## src/rtl/spi_flash_writer.sv

```systemverilog
`timescale 1ns/1ps
// SPI mode-3 master that programs one flash page (optional 4KB sector erase first) from a 32-bit word stream.
// Two clk per SPI bit; o_wready pulses once per word and an empty stream parks SCK high with CSS low.
module spi_flash_writer #(
   parameter int          PAGE_WORDS = 64,
   parameter int          CS_GAP     = 8,
   parameter logic [19:0] POLL_LIMIT = 20'd65535
) (
   input  logic        clk,
   input  logic        reset,
   input  logic        i_start,
   input  logic        i_erase,
   input  logic [23:0] i_addr,
   input  logic        i_wvalid,
   output logic        o_wready,
   input  logic [31:0] i_wdata,
   output logic        o_busy,
   output logic        o_done,
   output logic        o_error,
   output logic        SPI_CSS,
   output logic        SPI_CLK,
   output logic        SPI_MOSI,
   input  logic        SPI_MISO
);

   typedef enum logic [2:0] {IDLE, WREN, SE, PP, DATA, RDSR, GAP, DONE} state_t;

   localparam logic [6:0] LAST_WORD = 7'(PAGE_WORDS);
   localparam logic [3:0] GAP_LOAD  = 4'(CS_GAP - 1);

   state_t      state;
   state_t      nxt_state;
   logic [31:0] sh;
   logic [31:0] nxt_sh;
   logic [31:0] word_swap;
   logic [4:0]  bit_cnt;
   logic [4:0]  nxt_cnt;
   logic [6:0]  word_cnt;
   logic [19:0] poll_cnt;
   logic [3:0]  gap_cnt;
   logic [2:0]  step;
   logic        in_b;
   logic [15:0] addr_q;
   logic        unused_ok;

   // Low address bits are dropped by design; sh[31] is only ever consumed from nxt_sh at load.
   assign unused_ok = ^{i_addr[7:0], sh[31]};
   assign word_swap = {i_wdata[7:0], i_wdata[15:8], i_wdata[23:16], i_wdata[31:24]};

   // Step list: 0 WREN, 1 SE, 2 RDSR, 3 WREN, 4 PP, 5 RDSR, 6 DONE.
   always_comb begin
      nxt_state = WREN;
      nxt_sh    = {8'h06, 24'hFFFFFF};
      nxt_cnt   = 5'd7;
      case (step)
         3'd1: begin
            nxt_state = SE;
            nxt_sh    = {8'h20, addr_q[15:4], 12'h000};
            nxt_cnt   = 5'd31;
         end
         3'd2, 3'd5: begin
            nxt_state = RDSR;
            nxt_sh    = {8'h05, 24'hFFFFFF};
            nxt_cnt   = 5'd15;
         end
         3'd4: begin
            nxt_state = PP;
            nxt_sh    = {8'h02, addr_q, 8'h00};
            nxt_cnt   = 5'd31;
         end
         3'd6: nxt_state = DONE;
         default: ;
      endcase
   end

   always_ff @(posedge clk) begin
      if (reset) begin
         state    <= IDLE;
         SPI_CSS  <= 1'b1;
         SPI_CLK  <= 1'b1;
         SPI_MOSI <= 1'b1;
         o_busy   <= 1'b0;
         o_done   <= 1'b0;
         o_error  <= 1'b0;
         o_wready <= 1'b0;
         sh       <= '0;
         bit_cnt  <= '0;
         word_cnt <= '0;
         poll_cnt <= '0;
         gap_cnt  <= '0;
         step     <= '0;
         in_b     <= 1'b0;
         addr_q   <= '0;
      end else begin
         o_done <= 1'b0;
         case (state)
            IDLE, DONE: begin
               state <= IDLE;
               if (i_start) begin
                  addr_q   <= i_addr[23:8];
                  step     <= i_erase ? 3'd0 : 3'd3;
                  o_busy   <= 1'b1;
                  o_error  <= 1'b0;
                  word_cnt <= '0;
                  poll_cnt <= '0;
                  gap_cnt  <= '0;
                  state    <= GAP;
               end
            end
            GAP: begin
               if (gap_cnt != 4'd0) begin
                  gap_cnt <= gap_cnt - 4'd1;
               end else if (nxt_state == DONE) begin
                  state  <= DONE;
                  o_done <= 1'b1;
                  o_busy <= 1'b0;
               end else begin
                  state    <= nxt_state;
                  sh       <= nxt_sh;
                  bit_cnt  <= nxt_cnt;
                  SPI_CSS  <= 1'b0;
                  SPI_CLK  <= 1'b0;
                  SPI_MOSI <= nxt_sh[31];
                  in_b     <= 1'b0;
               end
            end
            WREN, SE, PP, DATA, RDSR: begin
               if (!in_b) begin
                  SPI_CLK <= 1'b1;
                  in_b    <= 1'b1;
                  // Request the next word during the last bit's high phase so words stream back to back.
                  if (bit_cnt == 5'd0 && (state == PP || (state == DATA && word_cnt != LAST_WORD)))
                     o_wready <= 1'b1;
               end else if (bit_cnt != 5'd0) begin
                  bit_cnt  <= bit_cnt - 5'd1;
                  sh       <= {sh[30:0], 1'b1};
                  SPI_MOSI <= sh[30];
                  SPI_CLK  <= 1'b0;
                  in_b     <= 1'b0;
               end else if (o_wready) begin
                  if (i_wvalid) begin
                     sh       <= word_swap;
                     bit_cnt  <= 5'd31;
                     SPI_MOSI <= i_wdata[7];
                     SPI_CLK  <= 1'b0;
                     in_b     <= 1'b0;
                     o_wready <= 1'b0;
                     word_cnt <= word_cnt + 7'd1;
                     state    <= DATA;
                  end
               end else if (state == RDSR && SPI_MISO) begin
                  SPI_CSS  <= 1'b1;
                  SPI_MOSI <= 1'b1;
                  if (poll_cnt == POLL_LIMIT - 20'd1) begin
                     o_error <= 1'b1;
                     o_busy  <= 1'b0;
                     state   <= IDLE;
                  end else begin
                     poll_cnt <= poll_cnt + 20'd1;
                     gap_cnt  <= GAP_LOAD;
                     state    <= GAP;
                  end
               end else begin
                  SPI_CSS  <= 1'b1;
                  SPI_MOSI <= 1'b1;
                  poll_cnt <= '0;
                  step     <= step + 3'd1;
                  gap_cnt  <= GAP_LOAD;
                  state    <= GAP;
               end
            end
            default: state <= IDLE;
         endcase
      end
   end

endmodule

```

## config.mk

```make
export PLATFORM = ihp-sg13g2
export DESIGN_NAME = spi_flash_writer
export DESIGN_NICKNAME = d
export VERILOG_FILES = /design/src/rtl/spi_flash_writer.sv
export SDC_FILE = /design/constraint.sdc
export NUM_CORES = 1
export LEC_CHECK = 0
export BUFFER_PORTS_ARGS = -buffer_cell sg13g2_buf_2
export CORE_ASPECT_RATIO = 0.75
export CORE_MARGIN = 25
export CORE_UTILIZATION = 40
export DETAILED_ROUTE_END_ITERATION = 10
export PLACE_DENSITY = 0.69
export SLEW_MARGIN = 30
export SYNTH_ARGS = -nofsm -noshare
export SYNTH_HDL_FRONTEND = slang
export SYNTH_SLANG_ARGS = --single-unit
```

## constraint.sdc

```tcl
create_clock -name clk -period 1.45 [get_ports clk]
set_clock_uncertainty 0.05 [all_clocks]
set_input_delay 0.29 -clock clk [delete_from_list [all_inputs] [get_ports clk]]
set_output_delay 0.29 -clock clk [all_outputs]
set_load 0.02 [all_outputs]
```

Yosys cells after proc, flatten, opt, wreduce, memory -nomap -nowiden
Index checks and enable logic that the tools add are counted.

Bits in registers: 97. Bits of input ports: 62. Output and inout port bits: 7. Logic and storage cells: 187.

Add/sub/neg operators: 5. Equal/unequal tests: 36. Muxes and demuxes: 99. Bitwise operators: 1. Reduce and logical (&&, ||, !) cells: 30.

Operator list (number): two-way mux 31 bit (6); two-way mux 20 bit (6); one-hot mux 30 bit (3 select lines) (1); one-hot mux 31 bit (2 select lines) (1); two-way mux 3 bit (14); one-hot mux 20 bit (2 select lines) (1); two-way mux 1 bit (38); AND reduction 6 bit (6); two-way mux 7 bit (5); two-way mux 5 bit (6); two-way mux 4 bit (7); != test 2 bit, second input constant (14); == test 3 bit, second input constant (8); adder 20 x 1 -> 20 bit, second input constant (1); == test 20 x 16 -> 1 bit, second input constant (1); one-hot mux 5 bit (2 select lines) (2); one-hot mux 7 bit (2 select lines) (1); != test 3 bit, second input constant (4); != test 4 bit, second input constant (3); one-hot mux 3 bit (4 select lines) (1); one-hot mux 4 bit (3 select lines) (1); one-hot mux 1 bit (2 select lines) (5); AND reduction 5 bit (2); == test 3 x 2 -> 1 bit, second input constant (3); other kinds (26) (34).

Depth between registers and ports, before layout
Gate-level depths: netlist (run 1).

Depth after elaboration: 7. Depth in mapped cells: 11. Gate-level depth less buffers: 6.

Least setup slack after synthesis (run 1)
No wires, ideal clock.

Path type: register to register. From: reg bit_cnt[0]. To: reg poll_cnt[14]. Setup time: 0.119 ns. Data arrival time: 1.260 ns. Required time: 1.281 ns. Path slack: 0.021 ns. Stages on the path, launching flop included: 10. Clock period less this slack: 1.429 ns. Path through: dfrbpq_1 > buf_16 > nor4_2 > a221oi_1 > or3_1 > buf_4 > buf_8 > nor4_1 > xnor2_1 > nor2_1.

Cells in the longest elaborated chain, start to end: 3.

Ends and longest elaborated chain: start: declaration (RTL line 36) `logic [4:0] bit_cnt;`; start signal: assignment (RTL line 120) `bit_cnt <= nxt_cnt;`; start signal: assignment (RTL line 135) `bit_cnt <= bit_cnt - 5'd1;`; nonzero test 5 bit (RTL line 134) `end else if (bit_cnt != 5'd0) begin`; != test 2 bit (no source line); AND reduction 6 bit (no source line); end signal: assignment (RTL line 159) `poll_cnt <= poll_cnt + 20'd1;`; end: declaration (RTL line 39) `logic [19:0] poll_cnt;`.

No other way between the ends. A chain may end at the register's enable or synchronous reset.

Final worst setup path (run 1)
From: reg bit_cnt[4]. To: reg gap_cnt[1].

Cells in the longest elaborated chain, start to end: 3.

Ends and longest elaborated chain: nonzero test 5 bit (RTL line 134); != test 2 bit (no source line); AND reduction 6 bit (no source line); end signal: assignment (RTL line 112) `gap_cnt <= gap_cnt - 4'd1;`; end: declaration (RTL line 40) `logic [3:0] gap_cnt;`.

No other way between the ends.

==> summary.md, run 1 <==
| Metric | Value |
|---|---|
| Pwr per Cell Area | a little under 1000 nW/um^2 |
| Detailed Route Iter0 Violations | around 260 |
| Metal4 routed WL | ~260 um |
| Min Tclk post-route | roughly 1.4 ns |
| Max-cap viol count | 0 |
| DRC violations left | 0 |
| Worst-path maximum fanout | 5 |
| Post-Place Setup Slack | -0.0342 ns |
| Dpl hpwl | around 16000 um |
| Pins over their fanout limit | 1 |
| Fill count | approximately 1400 |
| Row count | 36 |
| Slew HR | between 90% and 100% |
| Post-route ant nets | 0 |
| Internal power | 8930 uW |
| Die H | 188 um |
| Fmax | ~700 MHz |
| LEAKAGE | about 0.80 uW |
| Metal2 wire length | roughly 11000 um |
| Vias | about 5100 |
| Well Taps | 0 |
| Vias/cell | roughly 5.5 |
| Mean Syn Cell Area | 15.2 sq um |
| Clock Latency Late Sink | around 0.3 ns |
| Sequential cell area fraction in the yosys report | a little under half |
| Number of buffers created by CTS | 17 |
| Post-Syn Instances | between 600 and 700 |
| Final count of pins violating max slew | 0 |
| CTS tree | built |
| Initial antenna violation count | 0 |
| Synthesis-to-layout area growth | 30.3% |
| Yosys cell types | 34 |
| CTS sink cnt | 97 |
| Gr ovfl total | 0 |
| N_diodes | 0 |
| WS Path Type | register to register |
| #FFs+latches synth | between 90 and 100 |
| Detailed-route wire length | 21300 um |
| Endpoints failing setup | 0 |
| Comb pwr share | 43.1% |
| Final Hold Fails | 0 |
| Share of cells above drive strength 1 | between 20% and 30% |
| Least-Margin Pin Slew | approximately 0.24 ns |
| Final setup TNS | 0 ns |
| Mapped Area | 10200 sq um |
| Switch Pwr | roughly 4100 uW |
| Largest net degree at the start of global routing | 17 |
| Clk pwr share | 19.7% |
| Worst Path Arrival | roughly 1.5 ns |
| Core area | approximately 25000 sq um |
| Finished Core Util | roughly 53% |
| Switching fraction of total power | a little under a third |
| Worst setup SP type | register |
| DR pass1 iterations | 4 |
| Detail Route Metal3 WL | 10000 um |
| PortBufs | 60 |
| Critical Path RT | roughly 1.6 ns |
| Failing checks | max-fanout violations |
| IO Count | 69 |
| GP Congestion | approximately 0.49 |
| Starting density of the core | 40.9% |
| Die width | 235 um |
| Vias in the first global route | 5449 |
| Fin nets | 978 |
| Reg power frac | a little under two fifths |
| Hold Crit Class | input port to register |
| CTS Root Cell | buf_8 |
| Global-route wire length before repair | between 30000 and 40000 um |
| Unrepaired setup endpoints after global routing | true |
| Maximum VDD drop | 0.0207 V |
| CTS clock-pin slew for the worst setup and hold paths | ~0.03 ns |
| Hold_buf cts | 0 |
| GRT Overall Usage | under 10% |
| Yosys warns | 1 |
| Die area | 44200 sq um |
| WL/cell | ~23 um |
| Kind of end point of the critical path | register |
| Worst Slack Setup Final | ~0.033 ns |
| Htree depth | 4 |
| Crit share post-route | 97.8% |
| Clock buffer depth | 2 |
| Outcome | finished with violations |
## state kept, by name, indices dropped and copies added (netlist names), 3 cells and up
name,flops
gap_cnt,4
poll_cnt,20
step,3
state,3
sh,31
addr_q,16
word_cnt,7
bit_cnt,5
## final cells by class
class	count	area, sq um	share of cell area [%]
Multi-Input combinational cell	497	5020	37.7
Timing Repair Buffer	185	1890	14.2
Sequential cell	97	4760	35.7
Inverter	21	114	0.858
Clock buffer	17	749	5.62
Tie cell	97	704	5.28
Clock inverter	15	81.6	0.613
## path summary, 6_finish.rpt
check	startpoint	end	slack [ns]	cells past startpoint
worst max register to register	bit_cnt[4]	gap_cnt[1]	0.03	7
worst min register to register	o_error	o_error	0.23	2
worst min-delay path	i_addr[23]	addr_q[15]	0.11	3
worst max-delay path	bit_cnt[4]	gap_cnt[1]	0.03	7
## critical path, cell delays in order (launching register included)
cell,delay (ns)
dfrbpq_2,0.19
nor4_2,0.20
a221oi_1,0.15
or3_2,0.25
buf_8,0.10
or2_2,0.16
o21ai_1,0.10
a21oi_1,0.08
## placed cells by master, fill, tap and decap left out, types with 3 or more instances in the layout
master,synthesis,layout
or3_1,7,6
nand4_1,12,12
a21oi_1,81,56
nor4_1,13,4
buf_2,19,88
nor2b_1,11,9
a21o_1,8,7
dfrbpq_2,0,6
nand2b_1,11,9
buf_8,7,19
a21oi_2,1,26
nor3_1,21,19
a22oi_1,8,8
nand3_1,39,39
tiehi,1,97
buf_16,1,17
nor2_1,38,38
or2_1,11,9
a221oi_1,3,3
dfrbpq_1,97,91
nor4_2,5,14
nand2_2,1,4
buf_4,3,8
buf_1,27,70
inv_1,21,36
and2_1,13,12
o21ai_1,67,67
and3_1,3,3
xnor2_1,11,11
nand3b_1,8,8
nand2_1,102,99
and4_1,3,3
mux2_1,16,16
## power groups by stage
stage | Clock [uW] | Sequential (uW) | Combinational (uW)
2_1_floorplan | 0 | 4810 | 3420
3_3_place_gp | 0 | 4840 | 4810
3_5_place_dp | 0 | 4850 | 4860
4_1_cts | 2590 | 4820 | 4940
5_1_grt | 2700 | 4900 | 6140
6_report | 2560 | 4840 | 5600
## stage by stage
step           power, uW  area (sq um)  cells  hold slack [ns]
3_5_place_dp        9710         11900    880            0.225
5_1_grt            13700         13300    929           0.0956
6_report           13000         13300    929            0.110
3_3_place_gp        9640         11900    880            0.226
2_1_floorplan       8230         10900    769            0.223
4_1_cts            12300         12700    914           0.0851
## kinds of logic (layout without fill, tap and decap cells)
kind of cell              after synthesis  count (layout)  share of synthesized area (%)
buffers and inverters                  78             238                           7.20
DFF                                    97              97                           46.5
xor gates and xnor gates               13              13                           1.85
and+or+nand+nor                       300             300                           26.0
other                                   1              97                         0.0710
AOI/OAI and AO/OA                     168             168                           15.5
muxes                                  16              16                           2.84
## routing by layer
metal   track usage, %  vias up  share of wire, %
Metal1               -     2802                 -
Metal5               0        -                 0
Metal2            14.6     2270                52
Metal4               0        0               1.2
Metal3            11.2       58                47
## synthesized netlist by cell type (all sizes together)
cell	n	area share, %
dfrbpq	97	46
or2	11	0.98
nor4	18	2.4
and2	13	1.2
and3	3	0.37
xor2	2	0.28
nand2b	11	0.98
nand2	103	7.3
nand3b	8	0.99
or3	7	0.87
and4	3	0.43
a21o	8	0.99
inv	21	1.1
nor2b	11	0.98
nor3	21	1.9
nor2	40	2.9
tiehi	1	0.071
nand3	39	3.5
o21ai	67	5.9
mux2	16	2.8
buf	57	6.1
xnor2	11	1.6
a22oi	8	0.85
a221oi	3	0.43
a21oi	82	7.3
nand4	12	1.3
## what timing repair did
item / CTS / global route
endpoints found under the hold margin: 0 / 0
pin swaps: 1 / 35
setup buffers: 2 / 16
gates resized for setup: 2 / 88
endpoints found under the setup margin: 22 / 74
(Power assumes the default switching activity.)
==> run 2: changes to the inputs <==
--- a/config.mk
+++ b/config.mk
@@ -5,7 +5,7 @@
 export SDC_FILE = /design/constraint.sdc
 export NUM_CORES = 1
 export LEC_CHECK = 0
-export BUFFER_PORTS_ARGS = -buffer_cell sg13g2_buf_2
+export BUFFER_PORTS_ARGS = -buffer_cell sg13g2_buf_4
 export CORE_ASPECT_RATIO = 0.75
 export CORE_MARGIN = 25
 export CORE_UTILIZATION = 40
==> run 2 against run 1 <==
The run still ends with max-fanout violations unresolved. Critical path depth increased by 1. Combinational power increased by 7.5%. Global-route usage increased by 0.11 points. Sequential share of layout area shrank 1.4 points. Power increased by 3.2%. Die area is the same. Design area grew 4.0%. Largest power group unchanged. Highest routed layer is now Metal5.
==> summary.md, run 2 (same netlist as run 1, synthesis figures left out) <==
| Metric | Value |
|---|---|
| Gr ovfl total | 0 |
| Vias in the first global route | approximately 5500 |
| Min-delay src | i_addr[16] |
| RR Startpoint | state[1] |
| Fill count | around 1400 |
| Worst Hold End | addr_q[8] |
| Dpl hpwl | between 15000 and 20000 um |
| Die H | 188 um |
| IO Count | 69 |
| GP Congestion | 0.490 |
| Most frequent cells in the layout | 97 x tiehi, 92 x nand2_1, 89 x dfrbpq_1 |
| Largest Register | sh |
| Kind of end point of the critical path | register |
| Maximum VDD drop | around 0.025 V |
| CTS tree | built |
| Post-Place Setup Slack | -0.0137 ns |
| Placed insts | 883 |
| Htree depth | 4 |
| Worst setup SP type | register |
| CTS clock-pin slew for the worst setup and hold paths | ~0.03 ns |
| Vias | a little over 5000 |
| Die width | between 200 and 250 um |
| LEAKAGE | around 0.79 uW |
| Pins over their fanout limit | 1 |
| Post-route ant nets | 0 |
| Most common cell after layout, fill and taps aside | tiehi |
| Final instance count without filler cells | between 900 and 1000 |
| Unrepaired setup endpoints after global routing | true |
| Die area | between 40000 and 50000 sq um |
| Worst Slack Setup Final | between 0.02 and 0.025 ns |
| Clock Latency Late Sink | about 0.30 ns |
| DRC violations left | 0 |
| Least-Margin Pin Slew | between 0.3 and 0.4 ns |
| Min Tclk post-route | between 1 and 1.5 ns |
| Share of cells above drive strength 1 | ~22% |
| Slew HR | 87.4% |
| Synthesis-to-layout area growth | 35.5% |
| WS Path Type | register to register |
| Critical Path RT | between 1.5 and 2 ns |
| Largest net degree at the start of global routing | 17 |
| Number of buffers created by CTS | 17 |
| CTS sink cnt | 97 |
| Hold_buf cts | 0 |
| Fin nets | 982 |
| Core area | between 20000 and 30000 sq um |
| N_diodes | 0 |
| Crit-path max cell delay | roughly 0.22 ns |
| PortBufs | 60 |
| WL/cell | approximately 23 um |
| Well Taps | 0 |
| Initial antenna violation count | 0 |
| Pwr per Cell Area | just under 1000 nW/um^2 |
| Fin area | 13900 sq um |
| Post-DP Area | 12300 sq um |
| Global-route wire length before repair | approximately 34000 um |
| Crit share post-route | a little over nine tenths |
| Final Hold Fails | 0 |
| Largest register FFs | 31 |
| Hold Path Depth | 3 |
| GRT Overall Usage | 6.48% |
| Outcome | finished with violations |
| Starting density of the core | slightly above 40% |
| CTS Root Cell | buf_8 |
| Endpoints failing setup | 0 |
| Crit path depth | 8 |
| Row count | 36 |
| Vias/cell | roughly 5.6 |
| Hold WS | approximately 0.11 ns |
| Critical Path, Cell by Cell | buf_8 > xor2_1 > a21o_1 > or3_2 > buf_2 > nor4_2 > xnor2_1 > nor2_1 |
| Detailed Route Iter0 Violations | approximately 230 |
| DR pass1 iterations | 4 |
| Crit Reg-Reg Endpoint | poll_cnt[14] |
| Top flop regs | sh x31, poll_cnt x20, addr_q x16 |
| CP delay by family, top | simple AND/OR/NAND/NOR gates |
| Worst-path maximum fanout | 8 |
| Reg2reg setup slack | 0.02 ns |
| Fmax | between 700 and 800 MHz |
| Cell depth of the worst flop-to-flop path | 8 |
| Clock buffer depth | 2 |
| Hold Crit Class | input port to register |
| CP Buf/Inv Count | 2 |
| Final count of pins violating max slew | 0 |
| Failing checks | max-fanout violations |
| Detailed-route wire length | 21700 um |
| Worst Path Arrival | 1.55 ns |
| Critical path's slowest cell | or3_2 |
| Max-cap viol count | 0 |
run 2: worst max-delay path by stage:
stage / start / endpoint
4_1_cts: bit_cnt[4] / gap_cnt[1]
5_1_grt: bit_cnt[4] / poll_cnt[14]
6_report: state[1] / poll_cnt[14]
3_5_place_dp: state[2] / sh[5]
3_3_place_gp: bit_cnt[1] / sh[14]
2_1_floorplan: bit_cnt[0] / poll_cnt[14]
run 2: per-stage QoR:
stage	TNS, ns	power (uW)	util [%]
finish	0	13400	55.4
CTS	0	12500	52.4
global placement	0	9820	49.0
detailed placement	-0.0241	9890	49.0
floorplan	0	8230	-
global route	-1.37	14200	55.4
run 2: timing repair:
action	in CTS	in global routing
cloned	0	0
endpoints found under the setup margin	7	64
resized for setup	6	94
pin swaps	4	34
setup buffers	0	18
run 2: area by class of cell:
class | count | area [sq um] | area share, %
clock buffers | 17 | 749 | 5.41
clock inverters | 15 | 81.6 | 0.589
inverters | 21 | 114 | 0.825
multi-input cells | 497 | 5010 | 36.2
flip-flops and latches | 97 | 4770 | 34.4
tie cells | 97 | 704 | 5.08
repair buffers | 189 | 2430 | 17.5
run 2: power breakdown:
group | switching, uW | total (uW) | internal, uW
combinational | 2960 | 6020 | 3060
sequential | 297 | 4860 | 4570
clock | 851 | 2530 | 1680
run 2: worst reg2reg max path, delay by kind of cell, from the launching register on:
kind                   cells  stage delay [ns]
flip-flops                 1             0.21
AND/OR/NAND/NOR            3             0.43
AO/OA/AOI/OAI              1             0.14
buffers and inverters      2             0.21
XOR/XNOR                   2             0.25
run 2: routing by layer:
metal	vias up	routed length, um	track usage (%)
Metal5	-	4	0
Metal3	80	10100	11.4
Metal1	2811	-	-
Metal4	2	305	0
Metal2	2306	11200	14.8
==> run 3: changes to the inputs <==
--- a/config.mk
+++ b/config.mk
@@ -7,7 +7,7 @@
 export LEC_CHECK = 0
 export BUFFER_PORTS_ARGS = -buffer_cell sg13g2_buf_4
 export CORE_ASPECT_RATIO = 0.75
-export CORE_MARGIN = 25
+export CORE_MARGIN = 22
 export CORE_UTILIZATION = 40
 export DETAILED_ROUTE_END_ITERATION = 10
 export PLACE_DENSITY = 0.69
==> run 3 against run 2 <==
The flow still finishes with violations (max-fanout violations). Sequential share of layout area is 1.1 points higher. Global-route usage is 0.49 points higher. Utilization is 1.9 points lower. First-iteration DRC count is 28% higher. Count of clock-buffer cells in the layout stayed put. Critical endpoint is now sh[4]. Highest routed layer unchanged.
==> summary.md, run 3 (same netlist as run 1, synthesis figures left out) <==
| Metric | Value |
|---|---|
| Final Hold Fails | 0 |
| Vias/cell | about 5.6 |
| Worst setup SP type | register |
| Most frequent cells in the layout | 102 x nand2_1, 97 x tiehi, 92 x dfrbpq_1 |
| Global-route wire length before repair | ~34000 um |
| Worst-path maximum fanout | 8 |
| N_diodes | 0 |
| Finished Core Util | between 50% and 60% |
| Min Tclk post-route | approximately 1.4 ns |
| Dpl hpwl | roughly 16000 um |
| Slew HR | 88.9% |
| CTS sink cnt | between 90 and 100 |
| Failing checks | max-fanout violations |
| DR pass1 iterations | 4 |
| CP Buf/Inv Count | 3 |
| Post-route ant nets | 0 |
| Vias in the first global route | between 5000 and 6000 |
| Critical path's slowest cell | and2_2 |
| GRT Overall Usage | around 7.0% |
| Die width | ~230 um |
| Crit share post-route | a little under 100% |
| Hold Path Depth | 2 |
| Gr ovfl total | 0 |
| Unrepaired setup endpoints after global routing | true |
| Hold_buf cts | 0 |
| Largest Register | sh |
| Kind of end point of the critical path | register |
| Core area | about 25000 sq um |
| Placed insts | slightly below 900 |
| Die H | about 180 um |
| Starting density of the core | between 40% and 50% |
| GP Congestion | roughly 0.49 |
| Largest register FFs | 31 |
| Fin area | around 13000 sq um |
| CP delay by family, top | simple AND/OR/NAND/NOR gates |
| Least-Margin Pin Slew | around 0.28 ns |
| Final instance count without filler cells | 932 |
| Max-cap viol count | 0 |
| Share of cells above drive strength 1 | between 15 and 20% |
| Fmax | approximately 700 MHz |
| Pwr per Cell Area | around 940 nW/um^2 |
| Most common cell after layout, fill and taps aside | nand2_1 |
| Post-DP Area | 12200 sq um |
| PortBufs | 60 |
| CTS Root Cell | buf_8 |
| Maximum VDD drop | between 0.02 and 0.025 V |
| IO Count | a little under 70 |
| Final count of pins violating max slew | 0 |
| CTS clock-pin slew for the worst setup and hold paths | 0.03 ns |
| Die area | ~42000 sq um |
| Well Taps | 0 |
| WL/cell | around 23 um |
| Top flop regs | sh x31, poll_cnt x20, addr_q x16 |
| Critical Path, Cell by Cell | nor4_2 > nand3b_1 > buf_4 > o21ai_1 > and2_2 > buf_8 > buf_16 > o21ai_1 > a21oi_1 |
| WS Path Type | register to register |
| Synthesis-to-layout area growth | 31.3% |
| Clock Latency Late Sink | about 0.3 ns |
| Post-Place Setup Slack | -0.0349 ns |
| Cell depth of the worst flop-to-flop path | 9 |
| Pins over their fanout limit | 1 |
| Worst Path Arrival | roughly 1.6 ns |
| Crit path depth | 9 |
| Worst Slack Setup Final | between 0.015 and 0.02 ns |
| Number of buffers created by CTS | 17 |
| CP most frequent cell | o21ai_1 |
| Vias | approximately 5200 |
| Outcome | finished with violations |
| Fill count | roughly 1500 |
| Largest net degree at the start of global routing | 17 |
| Hold Crit Class | input port to register |
| Detailed Route Iter0 Violations | around 290 |
| CTS tree | built |
| Htree depth | 4 |
| Clock buffer depth | 2 |
| DRC violations left | 0 |
| Fin nets | 981 |
| Initial antenna violation count | 0 |
| Endpoints failing setup | 0 |
| Crit-path max cell delay | 0.22 ns |
| Detailed-route wire length | around 21000 um |
| LEAKAGE | roughly 0.80 uW |
| Row count | 36 |
| Critical Path RT | approximately 1.6 ns |
run 3: path summary, 6_finish.rpt:
kind         startpoint       to  slack, ns
min               reset  step[0]        0.1
max          gap_cnt[0]    sh[4]       0.02
min reg2reg     o_error  o_error       0.24
max reg2reg  gap_cnt[0]    sh[4]       0.02
run 3: cell type report:
type	instances	area [sq um]	area share (%)
clock buffer	17	749	5.58
clock inverter	15	81.6	0.608
inverter	21	114	0.851
multi-input combinational	497	4860	36.2
sequential	97	4760	35.5
tie	97	704	5.24
timing repair buffer	188	2150	16.0
run 3: metrics by stage:
stage,TNS (ns),hold WS (ns),total power (uW)
CTS,-0.00173,0.0824,12300
global placement,0,0.231,9560
finish,0,0.0976,12600
detailed placement,-0.136,0.237,9620
floorplan,0,0.223,8230
global route,-2.62,0.0779,13400
run 3: per-layer routing:
layer	vias up	GRT usage [%]	wire length, um
Metal3	87	12.3	10100
Metal2	2313	15.9	10500
Metal1	2810	-	-
Metal4	3	0	554
Metal5	-	0	35
run 3: repair_timing:
| item | in CTS | in global routing |
|---|---|---|
| pin swaps | 4 | 25 |
| setup buffers | 3 | 10 |
| gates resized for setup | 14 | 41 |
| endpoints found under the setup margin | 19 | 73 |
run 3: power breakdown:
part	internal (uW)	switching [uW]
logic	2470	2800
registers	4560	259
clock network	1680	851
run 3: worst register-to-register path: cells and delay by family (launching register included):
kind                   cells  stage delay [ns]
AOI/OAI and AO/OA          3             0.21
buffers and inverters      3             0.31
DFF                        1             0.18
and+or+nand+nor            3             0.55
